<file path="src/rtl/drop_timer_ctrl.sv">
// Gravity-timer sequencer for an external cascade of 161-style 4-bit counters.
// Computes the reload preset from level / soft-drop, drives load and enable,
// and turns the cascade's terminal count into a one-cycle drop_tick.
module drop_timer_ctrl #(
  parameter int STAGES      = 3,
  parameter int BASE_PERIOD = 3000,
  parameter int LEVEL_STEP  = 250,
  parameter int MIN_PERIOD  = 250,
  parameter int SOFT_PERIOD = 100
) (
  input  logic                  CP,
  input  logic                  CRn,
  input  logic                  start,
  input  logic                  stop,
  input  logic                  pause,
  input  logic                  soft_drop,
  input  logic [3:0]            level,
  input  logic                  cnt_tc,
  output logic                  cnt_LDn,
  output logic [4*STAGES-1:0]   cnt_D,
  output logic                  cnt_en,
  output logic                  drop_tick,
  output logic                  busy,
  output logic                  paused
);

  localparam int W  = 4 * STAGES;
  // Six spare bits keep BASE - 15*STEP from wrapping before the clamp.
  localparam int PW = W + 6;

  localparam logic signed [PW-1:0] BASE_S = PW'(BASE_PERIOD);
  localparam logic signed [PW-1:0] STEP_S = PW'(LEVEL_STEP);
  localparam logic signed [PW-1:0] MIN_S  = PW'(MIN_PERIOD);
  localparam logic signed [PW-1:0] SOFT_S = PW'(SOFT_PERIOD);
  // The cascade counts P .. 2^W-1 and wraps, so P = 2^W + 1 - T gives T cycles
  // between ticks once the load/tick cycle is included.
  localparam logic signed [PW-1:0] FULL_S = PW'((1 << W) + 1);

  typedef enum logic [2:0] {
    IDLE,
    LOAD,
    RUN,
    TICK,
    PAUSE
  } state_t;

  state_t                 state;
  state_t                 next_state;
  logic                   soft_q;
  logic                   soft_rise;
  logic [W-1:0]           preset_q;
  logic [W-1:0]           preset_calc;
  logic signed [PW-1:0]   level_s;
  logic signed [PW-1:0]   level_period;
  logic signed [PW-1:0]   period;

  assign soft_rise = soft_drop & ~soft_q;
  assign cnt_D     = preset_q;

  // Period selection and preset arithmetic for the next reload.
  // NOTE: combinational blocks use blocking '=' so later lines see the updated
  // value (level_period is refined in place); every target gets a value first.
  always_comb begin
    level_s      = $signed({{(PW-4){1'b0}}, level});
    level_period = BASE_S - level_s * STEP_S;
    if (level_period < MIN_S) level_period = MIN_S;
    period       = soft_drop ? SOFT_S : level_period;
    preset_calc  = W'(FULL_S - period);
  end

  // State register.
  // NOTE: clocked state uses non-blocking '<=' so every register samples
  // pre-edge values and the simulation order of blocks cannot matter.
  always_ff @(posedge CP) begin
    if (!CRn) state <= IDLE;
    else      state <= next_state;
  end

  // Preset capture on entry to LOAD/TICK; soft_drop history for edge detect.
  always_ff @(posedge CP) begin
    if (!CRn) begin
      preset_q <= '0;
      soft_q   <= 1'b0;
    end else begin
      soft_q <= soft_drop;
      if ((next_state == LOAD) || (next_state == TICK)) preset_q <= preset_calc;
    end
  end

  // Next-state decode; stop overrides everything, cnt_tc beats a soft restart.
  always_comb begin
    next_state = state;
    if (stop) begin
      next_state = IDLE;
    end else begin
      unique case (state)
        IDLE:    if (start) next_state = LOAD;
        LOAD:    next_state = pause ? PAUSE : RUN;
        RUN: begin
          if (cnt_tc)         next_state = TICK;
          else if (soft_rise) next_state = LOAD;
          else if (pause)     next_state = PAUSE;
        end
        TICK:    next_state = pause ? PAUSE : RUN;
        PAUSE:   if (!pause) next_state = RUN;
        default: next_state = IDLE;
      endcase
    end
  end

  // Moore outputs decoded from state; TICK doubles as the reload cycle.
  always_comb begin
    cnt_LDn   = 1'b1;
    cnt_en    = 1'b0;
    drop_tick = 1'b0;
    paused    = 1'b0;
    busy      = (state != IDLE);
    unique case (state)
      IDLE:  ;
      LOAD:  cnt_LDn = 1'b0;
      RUN:   cnt_en  = 1'b1;
      TICK: begin
        cnt_LDn   = 1'b0;
        drop_tick = 1'b1;
      end
      PAUSE: paused = 1'b1;
      default: ;
    endcase
  end

endmodule
</file>
<file path="config.mk">
export PLATFORM = ihp-sg13g2
export DESIGN_NAME = drop_timer_ctrl
export DESIGN_NICKNAME = d
export VERILOG_FILES = /design/src/rtl/drop_timer_ctrl.sv
export SDC_FILE = /design/constraint.sdc
export NUM_CORES = 1
export LEC_CHECK = 0
export BUFFER_PORTS_ARGS = -buffer_cell sg13g2_buf_2
export CAP_MARGIN = 20
export CORE_AREA = 18 18 81 84
export CTS_BUF_LIST = sg13g2_buf_8 sg13g2_buf_16
export DETAILED_ROUTE_END_ITERATION = 10
export DIE_AREA = 0 0 99 102
export GPL_ROUTABILITY_DRIVEN = 1
export HOLD_SLACK_MARGIN = 0.08
export SLEW_MARGIN = 20
export SYNTH_ARGS = -nofsm -noshare
export SYNTH_HDL_FRONTEND = slang
export SYNTH_SLANG_ARGS = --single-unit
</file>
<file path="constraint.sdc">
create_clock -name CP -period 1.5 [get_ports CP]
set_clock_uncertainty 0.1 [all_clocks]
set_input_delay 0.3 -clock CP [delete_from_list [all_inputs] [get_ports CP]]
set_output_delay 0.3 -clock CP [all_outputs]
set_load 0.01 [all_outputs]
</file>
* Yosys cells after proc, flatten, opt, wreduce, memory -nomap -nowiden
Index checks and enable logic that the tools add are counted.
Word-level totals: word-level logic and storage cells 33, output and inout bits 17, flip-flop bits (word level) 16
Cells by class: $add $sub $neg 2, multiplexer cells 14, equal/unequal tests 6, magnitude comparators 1, $mul 1, reduce and logical (&&, ||, !) cells 4, bitwise logic cells 2
Operators by type and width (count):
- 12-bit 2-to-1 mux | 2
- 3-bit 2-to-1 mux | 7
- 13-bit by 9-bit less-than comparator with 1-bit output, second input constant | 1
- 12-bit by 12-bit subtractor with 13-bit output, first input constant | 1
- 3-bit case mux with 4 select lines | 1
- 2-bit by 12-bit subtractor with 12-bit output, first input constant | 1
- 4-bit by 7-bit multiplier with 11-bit output, second input constant | 1
- 3-bit by 2-bit == test with 1-bit output, second input constant | 3
- 3-bit by 1-bit == test with 1-bit output, second input constant | 2
- 1-bit 2-to-1 mux | 4
- 3-bit == test, second input constant | 1
- 3-bit logical NOT | 1
- 3-bit nonzero test | 1
- 2-bit OR reduction | 1
- 1-bit AND | 1
- 1-bit logical OR | 1
- 1-bit inverter | 1

* Longest topological paths before layout
Gate-level depths: netlist (run 1).
depth after elaboration 8, gate-level depth with buffers 5, gate-level depth less buffers 4

* Least setup slack after synthesis (run 1)
Ideal clock, no wire load.
path kind input to register, from input port soft_drop, to register preset_q[4] (netlist: cnt_D[4]), stages on the path 5, slack 0.406 ns, buffers on the path 1, arrival time 0.856 ns, cells stage by stage nand2b_2 a221oi_1 buf_2 nand2_2 a221oi_1
Between the ends: word-level cells in the longest chain between the ends 7
Ends and longest elaborated chain:
- from (decl) | line 16 | input logic soft_drop,
- 1-bit AND | line 57 | assign soft_rise = soft_drop & ~soft_q;
- 3-bit 2-to-1 mux | line 101 | else if (soft_rise) next_state = LOAD;
- 3-bit 2-to-1 mux | line 100 | if (cnt_tc) next_state = TICK;
- 3-bit case mux with 4 select lines | line 96 | unique case (state)
- 3-bit 2-to-1 mux | line 93 | if (stop) begin
- 3-bit by 1-bit == test with 1-bit output / 3-bit by 2-bit == test with 1-bit output (equally long branches) | line 86 | if ((next_state == LOAD) || (next_state == TICK)) preset_q <= preset_calc;
- 1-bit logical OR | line 86
- to (signal assigned) | line 86
- to (decl) | line 51 | logic [W-1:0] preset_q;
Parallel ways exist; a longest one is shown, timed or not. A chain may end at the register's enable or synchronous reset.

* Final worst setup path (run 1)
from input port soft_drop, to register preset_q[5] (netlist: cnt_D[5])
Same word-level chain as after synthesis.

==> metrics.txt, run 1 <==
number of distinct library cell variants in the gate-level netlist after synthesis 25; DIE WIDTH 99 um; routed length on Metal3 1303 um; hold path startpoint cnt_D[11]; most area-consuming cells after synthesis sg13g2_dfrbpq_1 47%, sg13g2_a21oi_1 9.3%, sg13g2_a21o_1 5.7%; PnR worst setup slack 0.2393 ns; top cells by count, synth 16 x sg13g2_a21oi_1, 15 x sg13g2_dfrbpq_1, 14 x sg13g2_inv_1; Max Transition Viols Final 0; register clock-pin slew on the reported worst setup and hold paths 0.02 ns; number of antenna violations at the first check in global routing 0; count of endpoints failing hold in the final timing report 0; hpwl dp 2491 um; Remaining DRCs 0; worst endpoint data arrival time 1.17 ns; number of warnings reported in the yosys synthesis log 1; wire length on Metal2 1792 um; number of cells on the worst reg-to-reg path 6; hold-critical path depth 2; Crit Reg-Reg Startpoint state[2]; sum of routed wire length over all layers 3108 um; final worst path period need 1.261 ns; total chip power 1.036 mW; sinks on the clock net 15; most used flip-flop cell after synthesis sg13g2_dfrbpq_1; number of I/O port buffers 27; standard cell core area 0.004010 mm^2; placer congestion estimate 0.4703; Metal4 routed wirelength 11 um; vias in the first global route 794; fraction of the cycle the final worst path needs 0.8404; Antenna Nets Post-Route 0; worst hold-check path type register to register; FF+latch count, synth 15; final std cell area, no fill 0.002029 mm^2; number of gates given a new drive strength after cts 0; Slew @ Worst Pin 0.1451 ns; wire length per cell 20.58 um; number of clock buffers inserted by TritonCTS 5; classification of the worst setup path input port to register; Placed Area 0.001905 mm^2; Place WS 0.09854 ns; share of layout cells above drive strength 1 0.2384; power density over cell area 510.6 mW/mm^2; Synth-to-Final Area Change 30.46%; Setup Buffers After CTS 0; TritonCTS clock tree built; clock insertion delay at the later pin of the skew report 0.14 ns; global-route congestion overflow total 0; reg-to-reg slack, setup 0.27 ns; top-area cell type share of the netlist area 0.4726; Tap Cells 0; number of max-fanout violations in the final report 0; CP max FO 8; worst slew margin relative to its limit 0.9421; end point of the worst hold path cnt_D[11]; outcome finished, final reports clean; DR vias/cell 5.404; most instantiated library cell after synthesis sg13g2_a21oi_1; buffer type at the clock tree root sg13g2_buf_8; Worst EP required 1.41 ns; number of ports placed on the die boundary 28; RSZ-0062 raised after global routing no; first-pass GRT wire length 4953 um; maximum frequency from static timing analysis 793.2 MHz; crit path capture type register; total vias in the final route 816; largest net degree at the start of global routing 9; GR Util All Layers 0.04714; instance count of the mapped netlist 102; iteration-0 DRC count of the detailed router 25; # diodes 0; Total Negative Setup Slacks 0 ns; register area share after synthesis 0.4726; crit path launch type input port; setup violators final 0; Avg Synthesized Cell Area 15.24 um^2; site row count 17; Worst VDD drop 5.332 mV; Post-Synthesis Cell Area 0.001555 mm^2; WHS 0.1887 ns; Initial Utilization 0.3878; P_leak 131.8 nW; die footprint 0.01010 mm^2; H-tree lvl count 2; max-capacitance violation count 0; number of buffers inserted by hold repair at cts 0; dominant cell type by area after synthesis sg13g2_dfrbpq_1; Worst R2R End cnt_D[5]; chip height 102 um; maximum number of buffers from clock root to sink 2; post-layout net count 163; TritonRoute pass-1 iters 4
worst max-delay path: stages:
cell and delay, ns:
sg13g2_buf_2 0.09, sg13g2_nand2b_2 0.08, sg13g2_a221oi_1 0.15, sg13g2_buf_2 0.16, sg13g2_buf_1 0.17, sg13g2_nand4_1 0.14
sg13g2_a21oi_1 0.10
stage by stage:
stage / util / std cells
floorplan: - / 116
global placement: 0.4751 / 145
detailed placement: 0.4751 / 145
CTS: 0.5059 / 151
global route: 0.5059 / 151
finish: 0.5059 / 151
kinds of logic (layout without fill, tap and decap cells):
group | count (synthesis) | count (layout) | synth area share
compound gates | 25 | 25 | 0.1692
flops | 15 | 15 | 0.4726
buf+inv | 20 | 55 | 0.08518
xor+xnor | 1 | 1 | 0.009335
other cells | 1 | 15 | 0.004667
simple gates | 40 | 40 | 0.2590
worst max-delay path by stage:
stage	startpoint	to	slack (ns)	cells after the start
floorplan	soft_drop	cnt_D[4]	0.41	5
global placement	soft_drop	cnt_D[10]	0.17	7
detailed placement	soft_drop	cnt_D[5]	0.1	7
CTS	soft_drop	cnt_D[5]	0.24	7
global route	soft_drop	cnt_D[5]	0.12	7
finish	soft_drop	cnt_D[5]	0.24	7
cell type report:
type / count / area, um^2
fill: 245 / 1981
sequential: 15 / 734.8
clock inverter: 1 / 5.443
timing repair buffer: 35 / 304.8
clock buffer: 5 / 117.9
inverter: 14 / 76.20
tie: 15 / 108.9
multi-input combinational: 66 / 680.4
registers in the layout, indices dropped and copies added (netlist names):
register	cells
state	3
cnt_D	11
soft_q	1
cell usage in the layout (no fill, tap or decap), types with 3 or more instances in the layout:
master and count:
sg13g2_a21o_1 7, sg13g2_a21oi_1 16, sg13g2_and4_1 6, sg13g2_buf_1 7, sg13g2_buf_2 28, sg13g2_buf_8 5
sg13g2_dfrbpq_1 15, sg13g2_inv_1 15, sg13g2_nand2_1 3, sg13g2_nand2b_1 3, sg13g2_nand3_1 3, sg13g2_nor2_1 7
sg13g2_nor3_1 5, sg13g2_tiehi 15
layer usage:
metal	GRT usage	share of wire
Metal5	0	0
Metal4	0	0.0035
Metal3	0.06838	0.42
Metal2	0.1260	0.58
power breakdown:
group	switching, mW	total [mW]	internal (mW)
registers	0.00657	0.573	0.567
clock network	0.116	0.362	0.247
logic	0.0575	0.100	0.0425
Note: power is estimated with default switching activity, not from simulation.
==> run 2, diff against run 1 <==
==> constraint.sdc (replaced) <==
create_clock -name CP -period 1.3 [get_ports CP]
set_clock_uncertainty 0.1 [all_clocks]
set_input_delay 0.26 -clock CP [delete_from_list [all_inputs] [get_ports CP]]
set_output_delay 0.26 -clock CP [all_outputs]
set_load 0.01 [all_outputs]
==> metrics.txt, run 2 (synthesis gave the netlist of run 1 again) <==
number of buffers inserted by hold repair at cts 0; most frequent standard cell in the layout excluding fill and tap cells sg13g2_buf_2; register clock-pin slew on the reported worst setup and hold paths 0.02 ns; final worst path period need 1.157 ns; most frequent cells in the layout 29 x sg13g2_buf_2, 16 x sg13g2_a21oi_1, 15 x sg13g2_inv_1, 15 x sg13g2_dfrbpq_1, 15 x sg13g2_tiehi; Worst EP required 1.21 ns; Worst R2R End cnt_D[1]; number of ports placed on the die boundary 28; number of clock buffers inserted by TritonCTS 5; slowest CP cell sg13g2_dfrbpq_1; classification of the worst setup path register to register; site row count 17; reg-to-reg slack, setup 0.14 ns; worst hold-check path type register to register; P_leak 129.8 nW; Worst VDD drop 6.396 mV; total chip power 1.193 mW; number of I/O port buffers 27; outcome finished, final reports clean; total vias in the final route 809; hpwl dp 2382 um; Antenna Nets Post-Route 0; utilization after layout 0.5081; TritonCTS clock tree built; Total Negative Setup Slacks 0 ns; maximum number of buffers from clock root to sink 2; number of buffer and inverter instances along the worst setup path 2; TritonRoute pass-1 iters 4; crit path launch type register; Setup Buffers After CTS 0; maximum frequency from static timing analysis 864.4 MHz; Metal4 routed wirelength 56 um; number of flip-flops under the largest register name 11; buffer type at the clock tree root sg13g2_buf_8; Remaining DRCs 0; wire length on Metal2 1698 um; routed length on Metal3 1210 um; die footprint 0.01010 mm^2; vias in the first global route 789; DIE WIDTH 99 um; DR vias/cell 5.358; setup violators final 0; fraction of the cycle the final worst path needs 0.8899; standard cell core area 0.004010 mm^2; crit-path max cell delay 0.19 ns; wire length per cell 19.64 um; cell type with the highest occurrence count on the critical path sg13g2_buf_2; clock insertion delay at the later pin of the skew report 0.14 ns; CP max FO 8; iteration-0 DRC count of the detailed router 49; launching instance or port of the critical path state[2]; GR Util All Layers 0.04526; number of cells on the worst reg-to-reg path 6; worst endpoint data arrival time 1.07 ns; Synth-to-Final Area Change 31.04%; Slew @ Worst Pin 0.1585 ns; number of gates given a new drive strength after cts 0; Max Transition Viols Final 0; first-pass GRT wire length 4788 um; RSZ-0062 raised after global routing no; largest delay contributor family on the critical path simple AND/OR/NAND/NOR gates; number of antenna violations at the first check in global routing 0; capture point of the critical path cnt_D[1]; Initial Utilization 0.3878; # diodes 0; Tap Cells 0; share of layout cells above drive strength 1 0.2517; placer congestion estimate 0.4711; sum of routed wire length over all layers 2965 um; Crit Reg-Reg Startpoint state[2]; hold-critical path depth 2; max-capacitance violation count 0; crit path capture type register; chip height 102 um; number of stages on the worst setup path 6; largest net degree at the start of global routing 9; H-tree lvl count 2; count of endpoints failing hold in the final timing report 0; ordered list of cells on the worst path or2_1 -> a221oi_1 -> buf_2 -> buf_2 -> nand4_1 -> a21oi_1; number of max-fanout violations in the final report 0; post-layout net count 163; worst slew margin relative to its limit 0.9368; global-route congestion overflow total 0; WHS 0.1859 ns; sinks on the clock net 15; power density over cell area 585.4 mW/mm^2
==> run 2: cell types whose count changed in the layout (fill, tap and decap cells not counted) <==
cell          delta
sg13g2_buf_2     +1
sg13g2_buf_1     -2
sg13g2_buf_4     +1
==> run 2: layout make-up <==
cell class	instances	area [um^2]
timing repair buffer	35	313.9
multi-input combinational	66	680.4
tie	15	108.9
clock buffer	5	117.9
sequential	15	734.8
inverter	14	76.20
clock inverter	1	5.443
fill	251	1972
==> run 2: per-layer routing <==
layer,vias to the layer above,share of wire,GRT usage
Metal5,-,0,0
Metal4,0,0.019,0.001410
Metal3,14,0.41,0.06355
Metal2,353,0.57,0.1222
Metal1,442,-,-
==> run 2: worst min path at each step <==
stage	from	end
after global routing	cnt_D[11]	cnt_D[11]
after floorplan	cnt_D[10]	cnt_D[10]
after CTS	cnt_D[3]	cnt_D[3]
after detailed placement	cnt_D[3]	cnt_D[3]
after global placement	cnt_D[3]	cnt_D[3]
final	cnt_D[3]	cnt_D[3]
==> run 2: where the power goes <==
part / switching, mW / internal [mW] / total [mW]
Combinational: 0.0651 / 0.0510 / 0.116
Sequential: 0.00689 / 0.654 / 0.661
Clock: 0.131 / 0.284 / 0.416
Total: 0.203 / 0.990 / 1.19
==> run 2: worst register-to-register path, stage by stage, from the launching register on <==
cell and delay [ns]:
sg13g2_dfrbpq_1 0.19, sg13g2_or2_1 0.15, sg13g2_a221oi_1 0.10, sg13g2_buf_2 0.15, sg13g2_buf_2 0.13, sg13g2_nand4_1 0.14
sg13g2_a21oi_1 0.09
==> run 2: per-stage QoR <==
stage	setup WS, ns	area [um^2]	cells
after floorplan	0.2461	1657	116
after CTS	0.1393	2038	151
final	0.1432	2038	151
after detailed placement	0.05554	1914	145
after global routing	0.05118	2038	151
after global placement	0.09744	1914	145
==> run 3, diff against run 2 <==
--- a/config.mk
+++ b/config.mk
@@ -7,12 +7,14 @@
 export LEC_CHECK = 0
 export BUFFER_PORTS_ARGS = -buffer_cell sg13g2_buf_2
 export CAP_MARGIN = 20
-export CORE_AREA = 18 18 81 84
+export CELL_PAD_IN_SITES_DETAIL_PLACEMENT = 2
+export CELL_PAD_IN_SITES_GLOBAL_PLACEMENT = 2
+export CORE_UTILIZATION = 32
 export CTS_BUF_LIST = sg13g2_buf_8 sg13g2_buf_16
 export DETAILED_ROUTE_END_ITERATION = 10
-export DIE_AREA = 0 0 99 102
 export GPL_ROUTABILITY_DRIVEN = 1
 export HOLD_SLACK_MARGIN = 0.08
+export PLACE_DENSITY_LB_ADDON = 0.1
 export SLEW_MARGIN = 20
 export SYNTH_ARGS = -nofsm -noshare
 export SYNTH_HDL_FRONTEND = slang
==> metrics.txt, run 3 (synthesis gave the netlist of run 1 again) <==
outcome finished, final reports clean; Antenna Nets Post-Route 0; max-capacitance violation count 0; cell type with the highest occurrence count on the critical path sg13g2_buf_2; number of ports placed on the die boundary 28; H-tree lvl count 2; standard cell core area 0.004703 mm^2; Tap Cells 0; buffer type at the clock tree root sg13g2_buf_8; Max Transition Viols Final 0; Synth-to-Final Area Change 31.74%; worst hold-check path type register to register; net load switching power 216.6 uW; number of cells on the worst reg-to-reg path 6; fill count 335; die footprint 0.01096 mm^2; Reg power frac 0.548; # diodes 0; worst slew margin relative to its limit 0.9414; site row count 18; most frequent standard cell in the layout excluding fill and tap cells sg13g2_buf_2; iteration-0 DRC count of the detailed router 49; number of antenna violations at the first check in global routing 0; crit-path max cell delay 0.19 ns; GR Util All Layers 0.05063; most frequent cells in the layout 31 x sg13g2_buf_2, 16 x sg13g2_a21oi_1, 15 x sg13g2_inv_1, 15 x sg13g2_dfrbpq_1, 15 x sg13g2_tiehi; Initial Utilization 0.3306; RSZ-0062 raised after global routing no; capture point of the critical path cnt_D[1]; Slew @ Worst Pin 0.1470 ns; launching instance or port of the critical path state[2]; slowest CP cell sg13g2_dfrbpq_1; worst endpoint data arrival time 1.07 ns; WHS 0.1918 ns; DIE WIDTH 104.7 um; DR vias/cell 5.301; classification of the worst setup path register to register; first-pass GRT wire length 5824 um; Worst VDD drop 2.829 mV; global-route congestion overflow total 0; number of I/O port buffers 27; clock insertion delay at the later pin of the skew report 0.14 ns; largest net degree at the start of global routing 9; wire length per cell 23.09 um; number of clock buffers inserted by TritonCTS 5; post-layout net count 165; reg-to-reg slack, setup 0.14 ns; maximum number of buffers from clock root to sink 2; hold-critical path depth 2; cell internal pwr 990.2 uW; ordered list of cells on the worst path or2_1 -> a221oi_1 -> buf_2 -> buf_2 -> nand4_1 -> a21oi_1; crit path launch type register; share of layout cells above drive strength 1 0.2549; count of endpoints failing hold in the final timing report 0; Placed Area 0.001923 mm^2; crit path capture type register; placer congestion estimate 0.4548; P_leak 168.7 nW; number of max-fanout violations in the final report 0; Total Negative Setup Slacks 0 ns; number of flip-flops under the largest register name 11; sum of routed wire length over all layers 3533 um; total vias in the final route 811; Remaining DRCs 0; final worst path period need 1.160 ns; register clock-pin slew on the reported worst setup and hold paths 0.03 ns; fraction of the cycle the final worst path needs 0.8924; part of the power in combinational logic 0.098; Crit Reg-Reg Startpoint state[2]; TritonCTS clock tree built; maximum frequency from static timing analysis 862.0 MHz; hpwl dp 2875 um; chip height 104.7 um; net switching share of the total power 0.1794; share of total power in the clock network 0.354; setup violators final 0; total chip power 1.207 mW; Worst EP required 1.21 ns; vias in the first global route 908; sinks on the clock net 15; CP max FO 8; TritonRoute pass-1 iters 4; Worst R2R End cnt_D[1]; power density over cell area 589.2 mW/mm^2; final std cell area, no fill 0.002048 mm^2
## run 3: cell count changes in the layout (fill, tap and decap cells not counted), sizes merged
cell	previous run	this run
buf	40	42
## run 3: worst min-delay path by stage
stage / from / to / slack (ns)
finish: cnt_D[10] / cnt_D[10] / 0.19
global route: cnt_D[10] / cnt_D[10] / 0.22
CTS: cnt_D[10] / cnt_D[10] / 0.19
detailed placement: cnt_D[10] / cnt_D[10] / 0.19
global placement: cnt_D[8] / cnt_D[8] / 0.18
floorplan: cnt_D[10] / cnt_D[10] / 0.19
## run 3: layout make-up
cell class              count  area (um^2)  area share
repair buffers             37        324.8      0.1585
clock buffers               5        117.9     0.05757
flip-flops and latches     15        734.8      0.3587
inverters                  14        76.20     0.03720
tie cells                  15        108.9     0.05314
multi-input cells          66        680.4      0.3322
clock inverters             1        5.443    0.002657
## run 3: metal layers
metal | part of all wire | vias up | GRT usage | routed length [um]
Metal3 | 0.42 | 8 | 0.07548 | 1495
Metal1 | - | 447 | - | -
Metal2 | 0.56 | 356 | 0.1349 | 1986
Metal4 | 0.015 | 0 | 0 | 52
Metal5 | 0 | - | 0 | 0
## run 3: repair_timing
action,CTS,global route
hold buffers,0,0
resized for setup,0,1
setup endpoints to repair,0,1
setup buffers,0,0
## run 3: worst max-delay path, delay by kind of cell (launching register included)
| family | cells | cell delay (ns) |
|---|---|---|
| compound gates | 2 | 0.20 |
| flops | 1 | 0.19 |
| buf+inv | 2 | 0.25 |
| simple gates | 2 | 0.29 |
## run 3: metrics by stage
step                      worst slack (ns)  std cells    util
after floorplan                     0.2461        116       -
after global placement             0.05070        147  0.4090
after detailed placement           0.02788        147  0.4090
after CTS                          0.09302        153  0.4352
after global routing               0.01084        153  0.4356
final                               0.1399        153  0.4356
## run 3: power groups by stage
stage | clock network (mW) | logic, mW | registers (mW)
finish | 0.427 | 0.119 | 0.661
global route | 0.460 | 0.137 | 0.663
CTS | 0.440 | 0.120 | 0.662
detailed placement | 0 | 0.120 | 0.666
global placement | 0 | 0.118 | 0.665
floorplan | 0 | 0.0617 | 0.669
